File: config.mk
export PLATFORM = asap7
export DESIGN_NAME = main_mem_arb_flat
export DESIGN_NICKNAME = d
export VERILOG_FILES = /design/src/rtl/main_mem_arb_if.sv /design/src/rtl/main_mem_arb.sv /design/src/flat_wrapper.sv
export SDC_FILE = /design/constraint.sdc
export NUM_CORES = 1
export LEC_CHECK = 0
export ABC_AREA = 1
export CORE_ASPECT_RATIO = 1.2
export CORE_UTILIZATION = 43
export CORNER = BC
export CTS_CLUSTER_DIAMETER = 10
export DETAILED_ROUTE_END_ITERATION = 12
export DONT_BUFFER_PORTS = 1
export PLACE_DENSITY = 0.65
export RECOVER_POWER = 25
export REMOVE_ABC_BUFFERS = 1
export SYNTH_ARGS = -nofsm -noshare
export SYNTH_HDL_FRONTEND = slang
export SYNTH_SLANG_ARGS = --single-unit
export TNS_END_PERCENT = 100
File: constraint.sdc
# times in ps, capacitances in fF
create_clock -name clk -period 260 [get_ports clk]
set_input_delay 26 -clock clk [delete_from_list [all_inputs] [get_ports clk]]
set_output_delay 26 -clock clk [all_outputs]
set_load 0.5 [all_outputs]
File: src/rtl/main_mem_arb_if.sv
// Bus bundle linking the fetch and memory-access requesters, the arbiter and main memory.
// The arbiter takes the slave view; requesters and memory together take the master view.
interface main_mem_arb_if;
  logic        if_req;
  logic [31:0] if_addr;
  logic        if_gnt;
  logic        if_rvalid;
  logic [31:0] if_rdat;

  logic        ma_req;
  logic        ma_wen;
  logic [31:0] ma_addr;
  logic [31:0] ma_wdat;
  logic        ma_gnt;
  logic        ma_rvalid;
  logic [31:0] ma_rdat;

  logic        mem_cs;
  logic        mem_wen;
  logic [31:0] mem_addr;
  logic [31:0] mem_dat_in;
  logic [31:0] mem_dat_out;

  modport slave (
    input  if_req, if_addr, ma_req, ma_wen, ma_addr, ma_wdat, mem_dat_out,
    output if_gnt, if_rvalid, if_rdat, ma_gnt, ma_rvalid, ma_rdat,
           mem_cs, mem_wen, mem_addr, mem_dat_in
  );

  modport master (
    output if_req, if_addr, ma_req, ma_wen, ma_addr, ma_wdat, mem_dat_out,
    input  if_gnt, if_rvalid, if_rdat, ma_gnt, ma_rvalid, ma_rdat,
           mem_cs, mem_wen, mem_addr, mem_dat_in
  );
endinterface

File: src/rtl/main_mem_arb.sv
// Single-port main-memory arbiter: memory-access wins by default, fetch is forced through
// after STARVE_MAX consecutive denials; read data is routed back one cycle after the grant.
module main_mem_arb #(
  parameter int MAIN_MEM_BYTE_ADD_W = 8,
  parameter int STARVE_MAX          = 4
) (
  input  logic                               clk,
  input  logic                               rst,
  main_mem_arb_if.slave                      bus,
  output logic [$clog2(STARVE_MAX+1)-1:0]    arb_starve_cnt
);

  localparam int CW = $clog2(STARVE_MAX + 1);

  if (STARVE_MAX < 1 || STARVE_MAX > 15 || MAIN_MEM_BYTE_ADD_W < 1 || MAIN_MEM_BYTE_ADD_W > 32)
  begin : g_badParams
    $error("main_mem_arb: parameter out of range");
  end

  typedef enum logic [1:0] {RD_NONE, RD_IF, RD_MA} rdOwn_t;

  rdOwn_t          r_rdOwn;
  logic [CW-1:0]   r_starveCnt;

  logic            w_forced;
  logic            w_ifGnt;
  logic            w_maGnt;
  logic            w_ifRvalid;
  logic            w_maRvalid;

  assign w_forced = (r_starveCnt == CW'(STARVE_MAX)) & bus.if_req;
  assign w_maGnt  = ~rst & bus.ma_req & ~w_forced;
  assign w_ifGnt  = ~rst & bus.if_req & ~w_maGnt;

  // Gating with rst drops a read that was in flight when reset arrived.
  assign w_ifRvalid = ~rst & (r_rdOwn == RD_IF);
  assign w_maRvalid = ~rst & (r_rdOwn == RD_MA);

  assign bus.if_gnt    = w_ifGnt;
  assign bus.ma_gnt    = w_maGnt;
  assign bus.if_rvalid = w_ifRvalid;
  assign bus.ma_rvalid = w_maRvalid;
  assign bus.if_rdat   = w_ifRvalid ? bus.mem_dat_out : 32'h0;
  assign bus.ma_rdat   = w_maRvalid ? bus.mem_dat_out : 32'h0;
  assign arb_starve_cnt = rst ? '0 : r_starveCnt;

  always_comb begin
    bus.mem_cs     = 1'b0;
    bus.mem_wen    = 1'b0;
    bus.mem_addr   = 32'h0;
    bus.mem_dat_in = 32'h0;
    if (w_maGnt) begin
      bus.mem_cs     = 1'b1;
      bus.mem_wen    = bus.ma_wen;
      bus.mem_addr   = bus.ma_addr;
      bus.mem_dat_in = bus.ma_wdat;
    end else if (w_ifGnt) begin
      bus.mem_cs     = 1'b1;
      bus.mem_addr   = bus.if_addr;
    end
  end

  always_ff @(posedge clk) begin
    if (rst) begin
      r_starveCnt <= '0;
      r_rdOwn     <= RD_NONE;
    end else begin
      if (bus.if_req & ~w_ifGnt) begin
        if (r_starveCnt != CW'(STARVE_MAX)) r_starveCnt <= r_starveCnt + CW'(1);
      end else begin
        r_starveCnt <= '0;
      end

      if (w_ifGnt)                      r_rdOwn <= RD_IF;
      else if (w_maGnt & ~bus.ma_wen)   r_rdOwn <= RD_MA;
      else                              r_rdOwn <= RD_NONE;
    end
  end

endmodule
File: src/flat_wrapper.sv
// flat-port wrapper written by rule: the top's interface ports become plain ports
module main_mem_arb_flat 
#(
  parameter int MAIN_MEM_BYTE_ADD_W = 8,
  parameter int STARVE_MAX          = 4
)
  (clk, rst, arb_starve_cnt, bus_if_req, bus_if_addr, bus_ma_req, bus_ma_wen, bus_ma_addr, bus_ma_wdat, bus_mem_dat_out, bus_if_gnt, bus_if_rvalid, bus_if_rdat, bus_ma_gnt, bus_ma_rvalid, bus_ma_rdat, bus_mem_cs, bus_mem_wen, bus_mem_addr, bus_mem_dat_in);
  main_mem_arb_if bus_i ();
  input  logic clk;
  input  logic rst;
  output logic [$clog2(STARVE_MAX+1)-1:0] arb_starve_cnt;
  input wire logic [$bits(bus_i.if_req)-1:0] bus_if_req;
  input wire logic [$bits(bus_i.if_addr)-1:0] bus_if_addr;
  input wire logic [$bits(bus_i.ma_req)-1:0] bus_ma_req;
  input wire logic [$bits(bus_i.ma_wen)-1:0] bus_ma_wen;
  input wire logic [$bits(bus_i.ma_addr)-1:0] bus_ma_addr;
  input wire logic [$bits(bus_i.ma_wdat)-1:0] bus_ma_wdat;
  input wire logic [$bits(bus_i.mem_dat_out)-1:0] bus_mem_dat_out;
  output wire logic [$bits(bus_i.if_gnt)-1:0] bus_if_gnt;
  output wire logic [$bits(bus_i.if_rvalid)-1:0] bus_if_rvalid;
  output wire logic [$bits(bus_i.if_rdat)-1:0] bus_if_rdat;
  output wire logic [$bits(bus_i.ma_gnt)-1:0] bus_ma_gnt;
  output wire logic [$bits(bus_i.ma_rvalid)-1:0] bus_ma_rvalid;
  output wire logic [$bits(bus_i.ma_rdat)-1:0] bus_ma_rdat;
  output wire logic [$bits(bus_i.mem_cs)-1:0] bus_mem_cs;
  output wire logic [$bits(bus_i.mem_wen)-1:0] bus_mem_wen;
  output wire logic [$bits(bus_i.mem_addr)-1:0] bus_mem_addr;
  output wire logic [$bits(bus_i.mem_dat_in)-1:0] bus_mem_dat_in;
  assign bus_i.if_req = bus_if_req;
  assign bus_i.if_addr = bus_if_addr;
  assign bus_i.ma_req = bus_ma_req;
  assign bus_i.ma_wen = bus_ma_wen;
  assign bus_i.ma_addr = bus_ma_addr;
  assign bus_i.ma_wdat = bus_ma_wdat;
  assign bus_i.mem_dat_out = bus_mem_dat_out;
  assign bus_if_gnt = bus_i.if_gnt;
  assign bus_if_rvalid = bus_i.if_rvalid;
  assign bus_if_rdat = bus_i.if_rdat;
  assign bus_ma_gnt = bus_i.ma_gnt;
  assign bus_ma_rvalid = bus_i.ma_rvalid;
  assign bus_ma_rdat = bus_i.ma_rdat;
  assign bus_mem_cs = bus_i.mem_cs;
  assign bus_mem_wen = bus_i.mem_wen;
  assign bus_mem_addr = bus_i.mem_addr;
  assign bus_mem_dat_in = bus_i.mem_dat_in;
  main_mem_arb #(.MAIN_MEM_BYTE_ADD_W(MAIN_MEM_BYTE_ADD_W), .STARVE_MAX(STARVE_MAX)) u_core (.clk(clk), .rst(rst), .bus(bus_i), .arb_starve_cnt(arb_starve_cnt));
endmodule
======== Word level (Yosys, flattened, before mapping) ========
Cells that the tools add are included.
operators by class
  add/sub/neg operators ................... 1
  eq/ne operators ......................... 4
  mux-type cells .......................... 11
  bitwise gates (word level) .............. 15
  reduce and logical (&&, ||, !) cells .... 2
operators with widths
  cell                                                  number
  2-to-1 mux 32 bit                                     5
  AND 1 bit                                             9
  NOT 1 bit                                             6
  2-to-1 mux 1 bit                                      4
  OR reduction 2 bit                                    2
  adder 3 x 1 -> 3 bit (second input constant)          1
  equality test 3 bit (second input constant)           1
  2-to-1 mux 3 bit                                      1
  inequality test 3 bit (second input constant)         1
  equality test 2 x 1 -> 1 bit (second input constant)  1
  equality test 2 bit (second input constant)           1
  2-to-1 mux 2 bit                                      1
storage, ports and cells
  register bits ........................... 5
  output and inout port bits .............. 137

======== Longest topological paths before layout ========
Gate-level depths: netlist of run 1.
  word-level depth ........................ 10
  depth in mapped cells ................... 6

======== Least setup slack after synthesis of run 1 ========
Ideal clock, no wire load.
  path kind ............................... reg2out
  start point ............................. register u_core.r_starveCnt[0]
  end point ............................... output bus_mem_dat_in[12]
  arrival ................................. 148.7 ps
  required time ........................... 234.0 ps
  slack ................................... 85.3 ps
  cell stages (with the launch flop) ...... 7
  cells stage by stage .................... DFFHQNx1 NAND2x2 NOR2x1 AOI21x1 BUFx6f BUFx6f AND2x4
between the ends
  cells in the longest elaborated chain, start to end .. 5
ends and longest elaborated chain
  item                    RTL line            RTL
  start, declared         main_mem_arb.sv:23  logic [CW-1:0] r_starveCnt;
  start signal, assigned  main_mem_arb.sv:69  if (r_starveCnt != CW'(STARVE_MAX)) r_starveCnt <= r_starveCnt + CW'(1);
  equality test 3 bit     main_mem_arb.sv:31  assign w_forced = (r_starveCnt == CW'(STARVE_MAX)) & bus.if_req;
  AND 1 bit               main_mem_arb.sv:31
  NOT 1 bit               main_mem_arb.sv:32  assign w_maGnt = ~rst & bus.ma_req & ~w_forced;
  AND 1 bit               main_mem_arb.sv:32
  2-to-1 mux 32 bit       main_mem_arb.sv:52  if (w_maGnt) begin
  end, declared           flat_wrapper.sv:28  output wire logic [$bits(bus_i.mem_dat_in)-1:0] bus_mem_dat_in;
No other way between the ends.

======== Worst setup path in the final report of run 1 ========
  start point ............................. register u_core.r_starveCnt[0]
  end point ............................... output bus_mem_dat_in[12]
between the ends
  cells in the longest elaborated chain, start to end .. 5
ends and longest elaborated chain
  item                  RTL line            RTL
  equality test 3 bit   main_mem_arb.sv:31
  AND 1 bit             main_mem_arb.sv:31
  NOT 1 bit             main_mem_arb.sv:32
  AND 1 bit             main_mem_arb.sv:32
  named net bus_ma_gnt  flat_wrapper.sv:22  output wire logic [$bits(bus_i.ma_gnt)-1:0] bus_ma_gnt;
  2-to-1 mux 32 bit     main_mem_arb.sv:52
The timed path passes the listed nets, and every way through them passes these cells.

==> results of run 1 <==
per-layer routing:
metal | up-vias | wire length, um | GRT usage
M7 | - | 0 | 0
M6 | 0 | 0 | 0
M5 | 0 | 104 | 0.0745
M4 | 117 | 195 | 0.119
M3 | 318 | 265 | 0.162
M2 | 883 | 209 | 0.165
M1 | 703 | - | -
stage by stage:
step	setup TNS (ps)	hold WS [ps]	util	cell area, sq um
6_report	0	3.49	0.506	25.0
5_1_grt	-239	2.75	0.506	25.0
4_1_cts	0	3.45	0.481	23.8
3_5_place_dp	0	27.2	0.474	23.4
3_3_place_gp	0	27.4	0.474	23.4
2_1_floorplan	-2244	26.6	-	20.9
worst paths after layout:
kind	from	endpoint	slack [ps]
worst max-delay path	u_core.r_starveCnt[0]	bus_mem_dat_in[12]	13
worst min-delay path	bus_ma_wen	u_core.r_rdOwn[1]	3
worst max register to register	u_core.r_starveCnt[0]	u_core.r_rdOwn[1]	82
worst min register to register	u_core.r_starveCnt[0]	u_core.r_starveCnt[0]	49
synth_stat cells (2+ instances only):
| cell type | number | share of area |
|---|---|---|
| AND3x1 | 3 | 0.012 |
| BUFx6f | 2 | 0.013 |
| INVx1 | 39 | 0.077 |
| BUFx3 | 3 | 0.012 |
| BUFx2 | 11 | 0.036 |
| AND2x2 | 88 | 0.35 |
| NOR2x1 | 8 | 0.031 |
| AND2x4 | 10 | 0.065 |
| DFFHQNx1 | 5 | 0.065 |
| NAND2x1 | 35 | 0.14 |
| OAI21x1 | 33 | 0.17 |
layout make-up:
type | count | area share
clock buffers | 4 | 0.0117
inverters | 40 | 0.0706
multi-input cells | 182 | 0.751
flip-flops and latches | 5 | 0.0584
well taps | 56 | 0.0654
repair buffers | 8 | 0.0432
power breakdown:
group	switching (uW)	internal (uW)	leakage [uW]
Combinational	37.5	35.3	0.0172
Clock	12.0	20.1	0.000174
Sequential	0.885	30.1	0.000817
kinds of logic after synthesis:
kind of cell | synth area share
xor+xnor | 0.00720
compound gates | 0.182
buf+inv | 0.140
simple gates | 0.605
flops | 0.0654
sequential cells by signal, indices dropped and copies added, names as in the netlist:
signal,cells
u_core.r_rdOwn,2
u_core.r_starveCnt,3
repair_timing:
action / 4_1_cts / 5_1_grt
resized for setup: 0 / 19
setup endpoints to repair: 0 / 41
endpoints found under the hold margin: 1 / 0
setup buffers: 0 / 2
hold buffers: 1 / 0
==> flow_summary.toml, run 1 <==
[run_status]
status = "finished, final reports clean"

[min_path]
hold_class = "primary input to flop"
min_path_cells = 2

[floorplanning]
die-area_sq_um = 84.7
rows = 28
design.core.area_sq_um = 49.4
start_util = 0.451
ioPinCount = 270
die_x_um = 8.57
die_height_um = 9.88

[grt]
grt_pass1_wl_mm = 1.10
grt_max_degree = 64
grt_overflow_total = 0
track_usage = 0.103
grt_pass1_vias = 2069

[critical_path]
cp_top_family = "simple AND/OR/NAND/NOR gates"
rr_worst_depth = 5
crit_slowest_cell = "DFFHQNx1"
cp_data_required_time_ps = 234
cp_max_fo = 63
cp_num_cells = 5
crit_arrival_ps = 221
crit_chain = "NAND2x2 > NOR2x1 > AOI21x1 > BUFx24 > AND2x4"
start_kind = "flop"
critPathMaxStageDelay_ps = 51
cp_num_buf_inv = 1
end_kind = "primary output"
worstSetupPathType = "flop to primary output"

[sta]
setup_slack_ps = 12.9
min_period_ps = 247
period_share = 0.950
fmax_mhz = 4050
clock_skew_ps = 1.17
finalHoldViolCount = 0
slew_violations = 0
setup_viol = 0
worst_pin_slew_ps = 131
slew_headroom = 0.591

[finish]
n_fill_cell = 248
area_growth_pct = 12.1
multi_input_area_sq_um = 18.7
mostFrequentLayoutCell = "AND2x2"
nNetsFinal = 373
layout_common_cells = "AND2x2 (78), INVx1 (39), OAI21x1 (33), NAND2x1 (27), AND2x4 (20)"
drive_above_1_share = 0.506
n_antenna_cell = 0
layout.cells.non_filler = 295
seq_area_sq_um = 1.46

[cts]
clock_latency_ps = 26
clock_path_buffers = 2
cts_htree_levels = 1
clkTransAtPathRegs_ps = 9
cts_sinks = 5
cts_tree = "built"
numCtsBuffers = 3
root_buffer = "BUFx2"

[synth]
synth_area_sq_um = 22.3
synthCells = 243
synthFlopType = "DFFHQNx1"
ys_ff_latch = 5
async_reset_ff_frac = 0
synth_warnings = 1
synth.distinct_cells = 17
seq_area_frac_synth = 0.0654
synth.avg_cell_area_sq_um = 0.0917

[placement]
placed_cells = 288
gp_congestion = 0.616
post-place-ws_ps = 60.3
dp_hpwl_um = 701
io_buffers = 0

[pwr]
powerDensity_nw_per_um2 = 5440
leakagePower_uw = 0.0182
ir_worst_vdd_mv = 1.36
total_power_uw = 136

[route]
drtPass1Iterations = 3
postRouteAntennaNets = 0
routedWlPerCell_um = 2.63
route.detailed.drc = 0
wl_um = 775
vias = 2021
drt_iter0_markers = 7
vias_per_cell = 6.85

[job]
cap_viol_max_count = 0
Power figures use the tool's default switching activity.
==> run 2: changes to the inputs <==
--- a/config.mk
+++ b/config.mk
@@ -7,5 +7,3 @@
 export LEC_CHECK = 0
-export ABC_AREA = 1
-export CORE_ASPECT_RATIO = 1.2
-export CORE_UTILIZATION = 43
+export CORE_AREA = 1 1 8.4 8.6
 export CORNER = BC
@@ -13,4 +11,5 @@
 export DETAILED_ROUTE_END_ITERATION = 12
+export DIE_AREA = 0 0 9.4 9.6
 export DONT_BUFFER_PORTS = 1
-export PLACE_DENSITY = 0.65
+export PLACE_DENSITY = 0.58
 export RECOVER_POWER = 25
--- a/constraint.sdc
+++ b/constraint.sdc
@@ -4,2 +4,2 @@
 set_output_delay 26 -clock clk [all_outputs]
-set_load 0.5 [all_outputs]
+set_load 10 [all_outputs]
==> run 2 against run 1 <==
Effect of this change: register-to-register slack improved by 24 ps; first-iteration DRC count rose to 13 times the previous value; setup slack better by 9.7 ps; synthesized area decreased by 11%; design area down 20%; via count is 5.8% higher; highest routed layer is now M7; largest cell class unchanged; core utilization shrank 13 points; fmax increased by 4.1%; clock skew up 0.094 ps.
==> flow_summary.toml, run 2 <==
[run_status]
status = "finished, final reports clean"

[grt]
grt_pass1_vias = 1987
track_usage = 0.0986
grt_pass1_wl_mm = 1.09
grt_overflow_total = 0
grt_max_degree = 35

[finish]
regMostFlops = "u_core.r_starveCnt"
n_antenna_cell = 0
largest_register_ffs = 3
area_growth_pct = 1.10
reg_top3 = "u_core.r_starveCnt (3), u_core.r_rdOwn (2)"
nNetsFinal = 312
mostFrequentLayoutCell = "AND2x2"
layout_common_cells = "AND2x2 (69), AO33x2 (32), AND3x1 (27), BUFx2 (10), AND3x2 (9)"
drive_above_1_share = 0.725
layout.cells.non_filler = 232

[critical_path]
critical_path.endpoint = "bus_mem_addr[19]"
cp-startpoint = "u_core.r_starveCnt[2]"
start_kind = "flop"
cp_num_buf_inv = 1
rr_worst_depth = 4
cp_data_required_time_ps = 234
critPathMaxStageDelay_ps = 51
cp_num_cells = 3
cp_max_fo = 25
rr_endpoint = "u_core.r_rdOwn[1]"
rrSetupSlack_ps = 106
crit_arrival_ps = 211
crit_chain = "OR4x2 > BUFx3 > AO33x2"
cp_top_family = "compound AO/OA/AOI/OAI gates"
r2r_start = "u_core.r_starveCnt[0]"
end_kind = "primary output"
crit_slowest_cell = "AO33x2"
worstSetupPathType = "flop to primary output"

[cts]
clock_path_buffers = 2
numCtsBuffers = 3
clock_latency_ps = 26
postCtsHoldBufs = 1
root_buffer = "BUFx2"
cts_htree_levels = 1
cts_tree = "built"
cts_sinks = 5
postCtsSetupBuffers = 0
post_cts_resized = 0
clkTransAtPathRegs_ps = 9

[route]
postRouteAntennaNets = 0
route.detailed.drc = 0
routedWlPerCell_um = 3.63
wl_um = 843
drt_iter0_markers = 88
wl_m4_um = 219
vias = 2139
wl_m2_um = 193
drtPass1Iterations = 4
wl_m3_um = 316
vias_per_cell = 9.22

[job]
cap_viol_max_count = 0

[sta]
finalHoldViolCount = 0
period_share = 0.913
min_period_ps = 237
slew_headroom = 0.672
setup_viol = 0
finalSetupTns_ps = 0
fmax_mhz = 4210
slew_violations = 0
clock_skew_ps = 1.26
worst_pin_slew_ps = 105
rsz0062_at_grt = "false"

[synth]
ys_ff_latch = 5
yosysMostFrequentCell = "AND2x2"
synth.avg_cell_area_sq_um = 0.103
synthTopCellsByArea = "AND2x2 (30%), AO33x2 (23%), AND3x1 (12%)"
synthFlopType = "DFFHQNx1"
synth_area_sq_um = 19.9
yosysTopAreaCell = "AND2x2"
synth.distinct_cells = 19
seq_area_frac_synth = 0.0734
synth_warnings = 1
async_reset_ff_frac = 0
synthCells = 192
synthTopCellsByCount = "AND2x2 (69), AO33x2 (32), AND3x1 (27), BUFx2 (21), AND3x2 (9)"
netlist.area_leader.share = 0.304

[min_path]
hold_start = "bus_ma_wen"
min_path_cells = 2
hold_class = "primary input to flop"

[pwr]
powerDensity_nw_per_um2 = 10300
leakagePower_uw = 0.0141
ir_worst_vdd_mv = 1.45

[floorplanning]
design.core.area_sq_um = 53.5
die-area_sq_um = 90.2
ioPinCount = 270
rows = 27
start_util = 0.371
die_x_um = 9.40
die_height_um = 9.60

[placement]
io_buffers = 0
gp_congestion = 0.667
placed_cells = 226
dp_hpwl_um = 724
run 2: stage by stage:
step                area (sq um)   util  hold slack, ps  total power [uW]  setup slack (ps)
floorplan                   17.3      -            25.5               168              25.4
global placement            19.7  0.368            26.3               175              53.6
detailed placement          19.7  0.368            26.3               175              52.5
CTS                         20.1  0.375           0.433               208              23.4
global route                20.1  0.375           0.890               211              16.7
finish                      20.1  0.375            1.62               207              22.6
run 2: worst reg2reg max path, delay by kind of cell, from the launching register on:
family	cells	stage delay [ps]
simple gates	2	67
buf+inv	2	43
flops	1	40
run 2: worst min-delay path by stage:
stage                                       end  slack, ps
after floorplan           u_core.r_starveCnt[1]         26
after global placement    u_core.r_starveCnt[1]         26
after detailed placement  u_core.r_starveCnt[1]         26
after CTS                 u_core.r_starveCnt[2]        0.4
after global routing          u_core.r_rdOwn[1]        0.9
final                         u_core.r_rdOwn[1]          2
run 2: layer usage:
| layer | global-route usage | share of wire | vias to the layer above |
|---|---|---|---|
| M2 | 0.145 | 0.23 | 952 |
| M7 | 0 | 0.0024 | - |
| M3 | 0.179 | 0.37 | 367 |
| M6 | 0 | 0.0012 | 2 |
| M4 | 0.103 | 0.26 | 124 |
| M5 | 0.0657 | 0.13 | 6 |
| M1 | - | - | 688 |
run 2: area by class of cell:
type                            count  area [sq um]
Fill cell                         252          33.5
Multi-Input combinational cell    150          15.4
Tap cell                           54          1.57
Sequential cell                     5          1.46
Timing Repair Buffer               10         0.904
Inverter                            9         0.408
Clock buffer                        4         0.292
run 2: cells by family after synthesis:
kind of cell / after synthesis / synth area share
and+or+nand+nor: 114 / 0.513
buffers and inverters: 37 / 0.149
AOI/OAI and AO/OA: 35 / 0.256
DFF: 5 / 0.0734
xor gates and xnor gates: 1 / 0.00808
run 2: power by group:
part           leakage [uW]  total, uW  switching, uW  internal [uW]
logic                0.0131        145            115           29.2
clock network      0.000174       32.5           12.3           20.2
registers          0.000818       30.4          0.458           30.0
total                0.0141        207            128           79.4
